`config.mk`:
```
export PLATFORM = ihp-sg13g2
export DESIGN_NAME = control_sequencer
export DESIGN_NICKNAME = d
export VERILOG_FILES = /design/src/rtl/control_sequencer_pkg.sv /design/src/rtl/control_sequencer_op_decode.sv /design/src/rtl/control_sequencer.sv
export SDC_FILE = /design/constraint.sdc
export NUM_CORES = 1
export LEC_CHECK = 0
export BUFFER_PORTS_ARGS = -buffer_cell sg13g2_buf_2
export CAP_MARGIN = 5
export CORE_MARGIN = 18
export CORE_UTILIZATION = 40
export CTS_CLUSTER_DIAMETER = 120
export DETAILED_ROUTE_END_ITERATION = 12
export HOLD_SLACK_MARGIN = 0.02
export PLACE_DENSITY = 0.69
export SLEW_MARGIN = 20
export SYNTH_ARGS = -nofsm -noshare
export SYNTH_HDL_FRONTEND = slang
export SYNTH_HIERARCHICAL = 1
export SYNTH_SLANG_ARGS = --single-unit
```
`constraint.sdc`:
```
create_clock -name i_clock -period 1.5 [get_ports i_clock]
set_input_delay 0.075 -clock i_clock [delete_from_list [all_inputs] [get_ports i_clock]]
set_output_delay 0.075 -clock i_clock [all_outputs]
set_load 0.005 [all_outputs]
```
`src/rtl/control_sequencer_pkg.sv`:
```
// Shared definitions for the hardwired control sequencer: opcode values,
// FSM state encoding, the strobe bundle and the state-to-strobe mapping.
package control_sequencer_pkg;

  localparam int OPW_DEFAULT = 5;
  localparam int TIMER_MIN_W = 4;

  // Supported R-format ALU opcodes (ir[31:27])
  localparam logic [4:0] OP_ADD = 5'b00011;
  localparam logic [4:0] OP_SUB = 5'b00100;
  localparam logic [4:0] OP_AND = 5'b00101;
  localparam logic [4:0] OP_OR  = 5'b00110;
  localparam logic [4:0] OP_SHR = 5'b00111;
  localparam logic [4:0] OP_ROR = 5'b01000;
  localparam logic [4:0] OP_SHL = 5'b01001;
  localparam logic [4:0] OP_ROL = 5'b01010;

  typedef enum logic [2:0] {
    ST_IDLE = 3'd0,
    ST_T0   = 3'd1,
    ST_T1   = 3'd2,
    ST_TW   = 3'd3,
    ST_T2   = 3'd4,
    ST_T3   = 3'd5,
    ST_T4   = 3'd6,
    ST_T5   = 3'd7
  } state_t;

  // One bit per datapath strobe / status pulse; the whole bundle is registered.
  typedef struct packed {
    logic pco;
    logic pci;
    logic inc_pc;
    logic mari;
    logic read;
    logic mdri;
    logic mdro;
    logic iri;
    logic ryi;
    logic zi;
    logic zlo;
    logic gra;
    logic grb;
    logic grc;
    logic rin;
    logic rout;
    logic done;
    logic illegal;
    logic mem_err;
  } strobe_t;

  // Timer must hold MEM_TIMEOUT and is never narrower than 4 bits.
  function automatic int timer_width(input int max_count);
    int w;
    w = $clog2(max_count + 1);
    return (w < TIMER_MIN_W) ? TIMER_MIN_W : w;
  endfunction

  // Strobes to present while the FSM sits in state st. bad_op only matters
  // when entering T3 (decode result); timeout only when falling back to IDLE
  // from TW. At most one bus driver (pco/mdro/zlo/rout) is set per state.
  function automatic strobe_t state_strobes(input state_t st,
                                            input logic   bad_op,
                                            input logic   timeout);
    strobe_t s;
    s = '0;
    case (st)
      ST_IDLE: s.mem_err = timeout;
      ST_T0: begin
        s.pco    = 1'b1;
        s.mari   = 1'b1;
        s.inc_pc = 1'b1;
        s.zi     = 1'b1;
      end
      ST_T1: begin
        s.zlo = 1'b1;
        s.pci = 1'b1;
      end
      ST_TW: begin
        s.read = 1'b1;
        s.mdri = 1'b1;
      end
      ST_T2: begin
        s.mdro = 1'b1;
        s.iri  = 1'b1;
      end
      ST_T3: begin
        if (bad_op) begin
          s.illegal = 1'b1;
        end else begin
          s.grb  = 1'b1;
          s.rout = 1'b1;
          s.ryi  = 1'b1;
        end
      end
      ST_T4: begin
        s.grc  = 1'b1;
        s.rout = 1'b1;
        s.zi   = 1'b1;
      end
      ST_T5: begin
        s.zlo  = 1'b1;
        s.gra  = 1'b1;
        s.rin  = 1'b1;
        s.done = 1'b1;
      end
      default: s = '0;
    endcase
    return s;
  endfunction

endpackage

```
`src/rtl/control_sequencer_op_decode.sv`:
```
// Opcode legality check for the control sequencer: flags whether the
// instruction's opcode field is one of the supported ALU operations.
module control_sequencer_op_decode
  import control_sequencer_pkg::*;
#(
  parameter int OPW = OPW_DEFAULT
) (
  input  logic [OPW-1:0] i_opcode,
  output logic           o_legal
);

  // Match the opcode against the supported operation list
  always_comb begin
    o_legal = 1'b0;
    case (i_opcode)
      OPW'(OP_ADD), OPW'(OP_SUB), OPW'(OP_AND), OPW'(OP_OR),
      OPW'(OP_SHR), OPW'(OP_SHL), OPW'(OP_ROR), OPW'(OP_ROL): o_legal = 1'b1;
      default: o_legal = 1'b0;
    endcase
  end

endmodule

```
`src/rtl/control_sequencer.sv`:
```
// Hardwired control unit: steps an R-format ALU instruction through fetch
// (T0, T1, TW, T2) and execute (T3, T4, T5), producing registered one-hot
// register-transfer strobes for the datapath. All outputs are Moore outputs
// of the state being entered, so each strobe is high for exactly the cycles
// spent in its state.
module control_sequencer
  import control_sequencer_pkg::*;
#(
  parameter int OPW         = OPW_DEFAULT,
  parameter int MEM_TIMEOUT = 15
) (
  input  logic           i_clock,
  input  logic           i_clear,
  input  logic           i_run,
  input  logic           i_mem_ready,
  input  logic [31:0]    i_ir,
  output logic           o_pco,
  output logic           o_pci,
  output logic           o_inc_pc,
  output logic           o_mari,
  output logic           o_read,
  output logic           o_mdri,
  output logic           o_mdro,
  output logic           o_iri,
  output logic           o_ryi,
  output logic           o_zi,
  output logic           o_zlo,
  output logic           o_gra,
  output logic           o_grb,
  output logic           o_grc,
  output logic           o_rin,
  output logic           o_rout,
  output logic [OPW-1:0] o_alu_op,
  output logic           o_done,
  output logic           o_illegal,
  output logic           o_mem_err
);

  localparam int TMR_W = timer_width(MEM_TIMEOUT);

  state_t           r_state;
  logic [TMR_W-1:0] r_timer;
  strobe_t          r_strb;
  logic [OPW-1:0]   r_alu_op;

  state_t           w_next;
  logic             w_timeout;
  logic [TMR_W-1:0] w_tmr_inc;
  logic [OPW-1:0]   w_opcode;
  logic             w_legal;
  logic             w_unused_ir;

  assign w_opcode    = i_ir[31 -: OPW];
  assign w_unused_ir = ^i_ir[31-OPW:0];
  assign w_tmr_inc   = r_timer + TMR_W'(1);

  control_sequencer_op_decode #(
    .OPW (OPW)
  ) u_op_decode (
    .i_opcode (w_opcode),
    .o_legal  (w_legal)
  );

  // Next-state selection; TW waits for mem_ready and gives up after
  // MEM_TIMEOUT stalled cycles, T3 aborts on the decode result latched at
  // T3 entry, T5 either chains the next fetch or parks in IDLE.
  always_comb begin
    w_next    = r_state;
    w_timeout = 1'b0;
    case (r_state)
      ST_IDLE: if (i_run) w_next = ST_T0;
      ST_T0:   w_next = ST_T1;
      ST_T1:   w_next = ST_TW;
      ST_TW: begin
        if (i_mem_ready) begin
          w_next = ST_T2;
        end else if (w_tmr_inc == TMR_W'(MEM_TIMEOUT)) begin
          w_next    = ST_IDLE;
          w_timeout = 1'b1;
        end
      end
      ST_T2:   w_next = ST_T3;
      ST_T3:   w_next = r_strb.illegal ? ST_IDLE : ST_T4;
      ST_T4:   w_next = ST_T5;
      ST_T5:   w_next = i_run ? ST_T0 : ST_IDLE;
      default: w_next = ST_IDLE;
    endcase
  end

  // State, wait timer and registered strobes for the state being entered.
  // The opcode is decoded as the FSM enters T3 and captured for the ALU as
  // it enters T4; the datapath holds ir stable across that window.
  always_ff @(posedge i_clock) begin
    if (i_clear) begin
      r_state  <= ST_IDLE;
      r_timer  <= '0;
      r_strb   <= '0;
      r_alu_op <= '0;
    end else begin
      r_state  <= w_next;
      r_timer  <= (r_state == ST_TW && w_next == ST_TW) ? w_tmr_inc : '0;
      r_strb   <= state_strobes(w_next, ~w_legal, w_timeout);
      r_alu_op <= (w_next == ST_T4) ? w_opcode : '0;
    end
  end

  assign o_pco     = r_strb.pco;
  assign o_pci     = r_strb.pci;
  assign o_inc_pc  = r_strb.inc_pc;
  assign o_mari    = r_strb.mari;
  assign o_read    = r_strb.read;
  assign o_mdri    = r_strb.mdri;
  assign o_mdro    = r_strb.mdro;
  assign o_iri     = r_strb.iri;
  assign o_ryi     = r_strb.ryi;
  assign o_zi      = r_strb.zi;
  assign o_zlo     = r_strb.zlo;
  assign o_gra     = r_strb.gra;
  assign o_grb     = r_strb.grb;
  assign o_grc     = r_strb.grc;
  assign o_rin     = r_strb.rin;
  assign o_rout    = r_strb.rout;
  assign o_alu_op  = r_alu_op;
  assign o_done    = r_strb.done;
  assign o_illegal = r_strb.illegal;
  assign o_mem_err = r_strb.mem_err;

endmodule

```
==> results of run 1 <==
-- registers in the layout, indices dropped and copies added (netlist names) --
register	cells
o_done	1
o_read	1
o_grc	1
o_alu_op	5
o_illegal	1
o_zi	1
o_rout	1
o_grb	1
r_timer	4
o_zlo	1
r_state	3
o_mem_err	1
o_mdro	1
o_pco	1
o_pci	1
-- cells by family after synthesis --
| logic type | synth area share |
|---|---|
| AO/OA/AOI/OAI | 0.110 |
| buffers and inverters | 0.0623 |
| flip-flops | 0.630 |
| multiplexers | 0.00973 |
| other | 0.00389 |
| AND/OR/NAND/NOR | 0.184 |
-- placed cells by master, fill, tap and decap left out, types with 2 or more instances in the layout --
master / synthesis / final
nand2_1: 2 / 2
buf_2: 1 / 37
and2_1: 7 / 7
nor4_1: 2 / 2
buf_1: 7 / 4
nand3_1: 2 / 2
inv_1: 6 / 6
nor2_1: 4 / 4
a221oi_1: 2 / 2
dfrbpq_1: 24 / 24
nor2b_1: 4 / 4
a21oi_1: 6 / 6
dlygate4sd3_1: 0 / 6
o21ai_1: 5 / 5
tiehi: 1 / 24
a21o_1: 4 / 4
nand2b_2: 2 / 2
nor3_1: 7 / 7
or2_1: 3 / 3
-- metal layers --
| layer | global-route usage | up-vias | routed length, um |
|---|---|---|---|
| Metal1 | - | 436 | - |
| Metal2 | 0.107 | 278 | 1790 |
| Metal3 | 0.0583 | 4 | 1120 |
| Metal4 | 0 | 0 | 15 |
| Metal5 | 0 | - | 0 |
-- cell usage after synthesis (all sizes together) --
| master | instances |
|---|---|
| nor3 | 8 |
| nor2 | 4 |
| or2 | 3 |
| nand4 | 1 |
| and2 | 7 |
| inv | 6 |
| or3 | 1 |
| mux2 | 1 |
| nand2 | 2 |
| nor2b | 4 |
| a22oi | 1 |
| a221oi | 2 |
| a21oi | 7 |
| nand2b | 2 |
| buf | 9 |
| nand3 | 2 |
| tiehi | 1 |
| dfrbpq | 24 |
| nor4 | 2 |
| a21o | 4 |
| o21ai | 5 |
-- critical path: stages --
cell           delay (ns)
dlygate4sd3_1        0.36
buf_2                0.08
buf_1                0.12
nor3_1               0.11
nand2_1              0.16
nor3_1               0.14
-- metrics by stage --
step,cell area [sq um],power (W),hold slack [ns],cells
2_1_floorplan,2030,0.000948,0.128,119
3_3_place_gp,2270,0.000970,0.222,146
3_5_place_dp,2270,0.000971,0.221,146
4_1_cts,2330,0.00116,0.0215,152
5_1_grt,2410,0.00120,0.0436,157
6_report,2410,0.00115,0.0688,157
-- power by group through the flow --
stage	registers [W]	logic [W]	clock network [W]
2_1_floorplan	0.000902	0.0000457	0
3_3_place_gp	0.000904	0.0000663	0
3_5_place_dp	0.000904	0.0000670	0
4_1_cts	0.000887	0.0000690	0.000200
5_1_grt	0.000885	0.0000868	0.000228
6_report	0.000888	0.0000768	0.000189
-- worst min-delay path by stage --
| stage | end | slack, ns | cells past startpoint |
|---|---|---|---|
| after floorplan | r_state[2]$_SDFF_PP0_ | 0.13 | 1 |
| after global placement | o_pci$_SDFF_PP0_ | 0.22 | 2 |
| after detailed placement | o_pci$_SDFF_PP0_ | 0.22 | 2 |
| after CTS | o_alu_op[2]$_SDFF_PP0_ | 0.02 | 2 |
| after global routing | o_mdro$_SDFF_PP0_ | 0.04 | 3 |
| final | o_mdro$_SDFF_PP0_ | 0.07 | 3 |
-- cell type report --
type / count / area [sq um] / share of cell area
clock buffers: 5 / 45.4 / 0.0188
inverters: 6 / 32.7 / 0.0135
multi-input cells: 56 / 566 / 0.235
flip-flops and latches: 24 / 1180 / 0.488
tie cells: 24 / 174 / 0.0722
repair buffers: 42 / 417 / 0.173
-- timing repair --
| item | 4_1_cts | 5_1_grt |
|---|---|---|
| hold buffers | 1 | 5 |
| setup buffers | 0 | 0 |
| endpoints found under the hold margin | 1 | 5 |
==> flow_summary_export.csv, run 1 <==
group,metric,value,unit
placed_design,pre_cts_ws,0.599,ns
timing,rsz0062_at_grt,"false",
clock_tree,cts_buffer_depth,2,
critical_path,timing.rr.start,"r_state[0]$_SDFF_PP0_",
power,p_clk_frac,0.164,
power,intPower,0.000987,W
layout,final_core_util,0.554,
worst_hold_path,hold_path_class,"in -> reg",
placed_design,dp_hpwl,2290,um
logic_synthesis,synth_top_area_cell,"dfrbpq_1",
critical_path,ff2ff_path_depth,4,
timing,skew,0.00850,ns
run,cap_violations,0,
critical_path,worstSetupEndpointType,"register",
placed_design,io_buffers,32,
timing,setup_tns,0,ns
placed_design,routabilityCongestion,0.471,
layout,drive_gt1_frac,0.261,
logic_synthesis,synth_cells,96,
power,ir_drop,2180,uV
grt,grt_max_degree,9,
power,powerDensity,478,nW/um^2
critical_path,crit_start,"i_clear",
logic_synthesis,synth.top_cell.area_share,0.630,
logic_synthesis,ys_seq_elements,24,
floorplanning,die-height,104,um
power,p_seq_frac,0.770,
timing,setup_viol,0,
detailed_routing,wirelength,2920,um
floorplanning,dieWidth,104,um
layout,num-fill-cells,237,
critical_path,crit_path_end,"o_mem_err$_SDFF_PP0_",
floorplanning,core,4350,sq um
logic_synthesis,yosysUniqueCellTypes,25,
detailed_routing,dr.pass1.iters,4,
detailed_routing,wl_per_cell,18.6,um
detailed_routing,first_iter_violations,57,
critical_path,critical_path_required,1.56,ns
clock_tree,clock_latency,0.20,ns
timing,finalCritPeriodShare,0.663,
power,switching_share,0.144,
logic_synthesis,seq_area_frac_synth,0.630,
floorplanning,taps,0,
floorplanning,ios,60,
floorplanning,start_util,0.429,
critical_path,critical_path_arrival,1.05,ns
power,power.switching,0.000166,W
critical_path,reg2reg_to,"o_alu_op[1]$_SDFF_PP0_",
timing,fin_ws,0.505,ns
outcome,status,"completed",
timing,drv_slew,0,
clock_tree,numCtsBuffers,5,
layout,syn_to_final_growth,29.3,%
clock_tree,clkTransAtPathRegs,0.07,ns
grt,grt_pass1_vias,704,
logic_synthesis,yosys-top-cells-area,"dfrbpq_1, and2_1, nor3_1",
detailed_routing,num_vias,718,
timing,drv_fanout,0,
timing,layout_min_cycle_time,0.995,ns
detailed_routing,vias_per_cell,4.57,
critical_path,crit_path_start_kind,"primary input",
critical_path,worst-setup-path-type,"in -> reg",
critical_path,critPathMaxFanout,7,
floorplanning,dieArea,10900,sq um
clock_tree,cts_resized,0,
detailed_routing,antenna_left,0,
layout,fin_nets,195,
grt,overflow,0,
timing,max_freq,1.01,GHz
logic_synthesis,syn_area_per_cell,19.4,sq um
grt,grt_pass1_wl,4480,um
power,pwr-share-comb,0.067,
logic_synthesis,netlist_area,1870,sq um
grt,grt_usage,0.0397,
layout,n_antenna_cell,0,
logic_synthesis,yosysWarnings,4,
timing,worst_slew_pin_slew,0.231,ns
clock_tree,cts_tree,"built",
clock_tree,cts.sinks,24,
timing,worst_slew_margin_rel,0.908,
grt,antenna_found_initial,0,
worst_hold_path,hp-start,"i_mem_ready",
detailed_routing,drt_drc_violations_left,0,
floorplanning,rows,17,
clock_tree,cts-root-buf,"buf_2",
power,p_leak,134,nW
timing,hold_viol,0,
clock_tree,htreeDepth,2,
critical_path,r2r_setup_slack,0.59,ns
Note: power is estimated with default switching activity, not from simulation.
==> inputs of run 2 (changes only) <==
==> constraint.sdc (replaced) <==
create_clock -name i_clock -period 0.98 [get_ports i_clock]
set_input_delay 0.049 -clock i_clock [delete_from_list [all_inputs] [get_ports i_clock]]
set_output_delay 0.049 -clock i_clock [all_outputs]
set_load 0.005 [all_outputs]
==> flow_summary_export.csv, run 2 (synthesized netlist as in run 1, its figures left out) <==
group,metric,value,unit
outcome,status,"completed",
clock_tree,cts.sinks,24,
layout,syn_to_final_growth,29.3,%
grt,grt_pass1_vias,725,
floorplanning,core,4350,sq um
floorplanning,taps,0,
critical_path,critical_path_required,1.06,ns
clock_tree,clkTransAtPathRegs,0.06,ns
floorplanning,die-height,104,um
timing,setup_viol,0,
critical_path,cp_slowest_cell,"dlygate4sd3_1",
critical_path,critical_path_arrival,1.00,ns
timing,skew,0.00405,ns
placed_design,io_buffers,32,
power,powerDensity,731,nW/um^2
critical_path,crit_path_start_kind,"primary input",
grt,grt_pass1_wl,4770,um
timing,max_freq,1.08,GHz
layout,largest_reg_flops,5,
detailed_routing,drt_drc_violations_left,0,
power,pwr-share-comb,0.068,
layout,final_cell_mix,"buf_2, dfrbpq_1, tiehi",
critical_path,cpPeakStageDelay,0.35,ns
clock_tree,cts_buffer_depth,2,
floorplanning,start_util,0.429,
timing,worst_slew_pin_slew,0.217,ns
floorplanning,rows,17,
grt,overflow,0,
power,intPower,0.00151,W
layout,n_antenna_cell,0,
detailed_routing,wl_metal3,1190,um
power,p_total,0.00176,W
grt,grt_usage,0.0419,
critical_path,worst-setup-path-type,"in -> reg",
detailed_routing,num_vias,785,
clock_tree,clock_latency,0.19,ns
floorplanning,dieArea,10900,sq um
timing,worst_slew_margin_rel,0.913,
detailed_routing,dr.pass1.iters,4,
grt,antenna_found_initial,0,
power,switching_share,0.143,
detailed_routing,wirelength,3090,um
timing,setup_tns,0,ns
layout,final_common_cell,"buf_2",
power,p_seq_frac,0.772,
clock_tree,numCtsBuffers,5,
detailed_routing,first_iter_violations,118,
detailed_routing,wl_per_cell,19.7,um
timing,rsz0062_at_grt,"false",
critical_path,worstSetupEndpointType,"register",
clock_tree,cts_hold_buf,6,
floorplanning,dieWidth,104,um
critical_path,crit_chain,"dlygate4sd3_1, buf_2, a21oi_2, mux2_1, inv_1, nor4_1, or2_1",
worst_hold_path,hold_path_class,"in -> reg",
detailed_routing,wl_metal4,97,um
placed_design,dp_hpwl,2400,um
detailed_routing,vias_per_cell,5.00,
power,ir_drop,3380,uV
layout,drive_gt1_frac,0.261,
power,power.switching,0.000252,W
floorplanning,ios,60,
clock_tree,cts-root-buf,"buf_2",
clock_tree,cts_resized,0,
run,cap_violations,0,
timing,finalCritPeriodShare,0.941,
timing,layout_min_cycle_time,0.923,ns
detailed_routing,wl_metal2,1810,um
placed_design,routabilityCongestion,0.470,
power,p_clk_frac,0.161,
timing,hold_viol,0,
power,p_leak,133,nW
clock_tree,htreeDepth,2,
timing,drv_fanout,0,
grt,grt_max_degree,9,
layout,fin_nets,195,
timing,drv_slew,0,
critical_path,critPathMaxFanout,2,
detailed_routing,antenna_left,0,
clock_tree,cts_tree,"built",
clock_tree,postCtsSetupRepairBufs,0,
-- run 2: cell counts in the layout (fill, tap and decap cells not counted) --
No cell type changed its count.
-- run 2: through the flow --
| stage | hold WS, ns | utilization | cell area (sq um) | setup slack (ns) | cells |
|---|---|---|---|---|---|
| after floorplan | 0.102 | - | 2030 | 0.270 | 119 |
| final | 0.0561 | 0.554 | 2410 | 0.0573 | 157 |
| after CTS | 0.0426 | 0.554 | 2410 | 0.0670 | 157 |
| after global placement | 0.207 | 0.521 | 2270 | 0.146 | 146 |
| after global routing | 0.0380 | 0.554 | 2410 | 0.0224 | 157 |
| after detailed placement | 0.209 | 0.521 | 2270 | 0.144 | 146 |
-- run 2: final timing paths --
path / from / end / slack [ns] / cells after the start
setup / recovery: i_ir[28] / o_rout$_SDFF_PP0_ / 0.06 / 7
hold / removal: i_mem_ready / o_mdro$_SDFF_PP0_ / 0.06 / 3
setup reg to reg: r_state[2]$_SDFF_PP0_ / r_state[1]$_SDFF_PP0_ / 0.10 / 4
hold reg to reg: r_timer[0]$_SDFF_PP0_ / r_timer[0]$_SDFF_PP0_ / 0.32 / 1
-- run 2: critical path, delay by kind of cell --
family / cells / cell delay (ns)
simple gates: 2 / 0.28
buf+inv: 3 / 0.47
mux: 1 / 0.15
compound gates: 1 / 0.06
-- run 2: layer usage --
layer   global-route usage  up-vias  share of wire
Metal5                   0        -              0
Metal4                   0        0          0.031
Metal3              0.0546       22           0.38
Metal2               0.122      323           0.59
Metal1                   -      440              -
-- run 2: cell type report --
type	count	area, sq um
clock buffers	5	45.4
inverters	6	32.7
flip-flops and latches	24	1180
repair buffers	42	417
fillers	243	1940
multi-input cells	56	566
tie cells	24	174
-- run 2: power groups by stage --
stage | Sequential [W] | Clock [W] | Combinational (W)
after global routing | 0.00136 | 0.000341 | 0.000132
after floorplan | 0.00138 | 0 | 0.0000699
final | 0.00136 | 0.000283 | 0.000120
after CTS | 0.00136 | 0.000305 | 0.000119
after detailed placement | 0.00138 | 0 | 0.000104
after global placement | 0.00138 | 0 | 0.000101
==> inputs of run 3 (changes only) <==
--- a/config.mk
+++ b/config.mk
@@ -7,7 +7,6 @@
 export LEC_CHECK = 0
 export BUFFER_PORTS_ARGS = -buffer_cell sg13g2_buf_2
 export CAP_MARGIN = 5
-export CORE_MARGIN = 18
 export CORE_UTILIZATION = 40
 export CTS_CLUSTER_DIAMETER = 120
 export DETAILED_ROUTE_END_ITERATION = 12
==> flow_summary_export.csv, run 3 (synthesized netlist as in run 1, its figures left out) <==
group,metric,value,unit
detailed_routing,wl_metal4,53,um
grt,grt_util_metal4,0,
grt,overflow,0,
timing,hold_viol,0,
critical_path,crit_start,"i_clear",
timing,rsz0062_at_grt,"false",
detailed_routing,wl_metal3,1190,um
clock_tree,htreeDepth,2,
layout,fin_cells,157,
layout,final_cell_mix,"buf_2, dfrbpq_1, tiehi",
detailed_routing,wirelength,3080,um
clock_tree,clkTransAtPathRegs,0.07,ns
timing,drv_fanout,0,
critical_path,crit_path_end,"o_alu_op[3]$_SDFF_PP0_",
grt,busiest_layer,"Metal2",
grt,grt_pass1_wl,5030,um
layout,drive_gt1_frac,0.268,
layout,final_common_cell,"buf_2",
timing,worst_slew_margin_rel,0.912,
floorplanning,taps,0,
power,powerDensity,729,nW/um^2
critical_path,crit_path_start_kind,"primary input",
critical_path,worst-setup-path-type,"in -> reg",
timing,setup_tns,0,ns
timing,drv_slew,0,
placed_design,dp_hpwl,2370,um
floorplanning,dieArea,10700,sq um
power,p_leak,133,nW
critical_path,cpPeakStageDelay,0.36,ns
floorplanning,start_util,0.429,
timing,worst_slew_pin_slew,0.221,ns
detailed_routing,drt_drc_violations_left,0,
grt,grt_use_metal3,0.0635,
layout,n_antenna_cell,0,
worst_hold_path,hold_path_class,"in -> reg",
floorplanning,ios,60,
floorplanning,core,4350,sq um
floorplanning,dieWidth,103,um
grt,grt_use_metal2,0.123,
critical_path,critPathMaxFanout,8,
critical_path,timing.rr.start,"r_state[0]$_SDFF_PP0_",
critical_path,cp_slowest_cell,"dlygate4sd3_1",
floorplanning,die-height,103,um
floorplanning,rows,17,
layout,largest_reg_flops,5,
detailed_routing,wl_per_cell,19.6,um
critical_path,worstSetupEndpointType,"register",
clock_tree,clock_latency,0.20,ns
outcome,status,"completed",
timing,skew,0.00635,ns
detailed_routing,antenna_left,0,
grt,grt_usage,0.0446,
clock_tree,postCtsSetupRepairBufs,0,
timing,finalCritPeriodShare,0.933,
layout,fin_nets,195,
layout,final_core_util,0.557,
timing,setup_viol,0,
clock_tree,cts_tree,"built",
worst_hold_path,hp-start,"i_mem_ready",
clock_tree,numCtsBuffers,5,
detailed_routing,num_vias,784,
run,cap_violations,0,
clock_tree,cts.sinks,24,
detailed_routing,dr.pass1.iters,4,
power,ir_drop,3760,uV
power,p_total,0.00177,W
critical_path,crit_chain,"dlygate4sd3_1, buf_2, nand2b_2, nor3_2, and2_1",
critical_path,critical_path_arrival,0.99,ns
placed_design,routabilityCongestion,0.470,
timing,layout_min_cycle_time,0.914,ns
detailed_routing,vias_per_cell,4.99,
critical_path,r2r_setup_slack,0.10,ns
placed_design,io_buffers,32,
grt,antenna_found_initial,0,
detailed_routing,first_iter_violations,95,
critical_path,ff2ff_path_depth,4,
critical_path,critical_path_required,1.06,ns
timing,max_freq,1.09,GHz
grt,grt_max_degree,9,
clock_tree,cts-root-buf,"buf_2",
critical_path,reg2reg_to,"r_state[1]$_SDFF_PP0_",
layout,syn_to_final_growth,29.9,%
placed_design,placed_cells,146,
clock_tree,cts_buffer_depth,2,
detailed_routing,wl_metal2,1830,um
grt,grt_pass1_vias,809,
## run 3: cell count changes in the layout (fill, tap and decap cells not counted)
cell	change
nor4_1	-1
nor4_2	+1
## run 3: repair_timing
action                                 in CTS  in global routing
setup endpoints to repair                   0                  1
endpoints found under the hold margin       6                  0
gates resized for setup                     0                  1
hold buffers                                6                  0
## run 3: area by class of cell
class                   instances  area (sq um)
clock buffers                   5          45.4
fillers                       239          1930
inverters                       6          32.7
multi-input cells              56           577
flip-flops and latches         24          1180
tie cells                      24           174
repair buffers                 42           417
## run 3: routing by layer
layer	share of wire	up-vias
Metal3	0.39	14
Metal4	0.017	0
Metal1	-	439
Metal5	0	-
Metal2	0.60	331
## run 3: worst max-delay path, delay by kind of cell
family / cells / cell delay (ns)
and+or+nand+nor: 3 / 0.50
buffers and inverters: 2 / 0.45
## run 3: worst min-delay path by stage
| stage | end | slack [ns] | cells past startpoint |
|---|---|---|---|
| after floorplan | r_state[2]$_SDFF_PP0_ | 0.10 | 1 |
| after global placement | o_pci$_SDFF_PP0_ | 0.21 | 2 |
| after detailed placement | o_pci$_SDFF_PP0_ | 0.21 | 2 |
| after CTS | o_mdro$_SDFF_PP0_ | 0.04 | 3 |
| after global routing | o_mdro$_SDFF_PP0_ | 0.03 | 3 |
| final | o_mdro$_SDFF_PP0_ | 0.05 | 3 |
## run 3: metrics by stage
step	instance area [sq um]	hold WS, ns	setup WS, ns
floorplan	2030	0.102	0.270
global placement	2270	0.207	0.146
detailed placement	2270	0.211	0.141
CTS	2410	0.0415	0.0223
global route	2420	0.0303	0.0190
finish	2420	0.0537	0.0657
## run 3: power breakdown
part,switching [W],internal [W]
registers,0.0000146,0.00135
logic,0.0000579,0.0000622
clock network,0.000183,0.000102
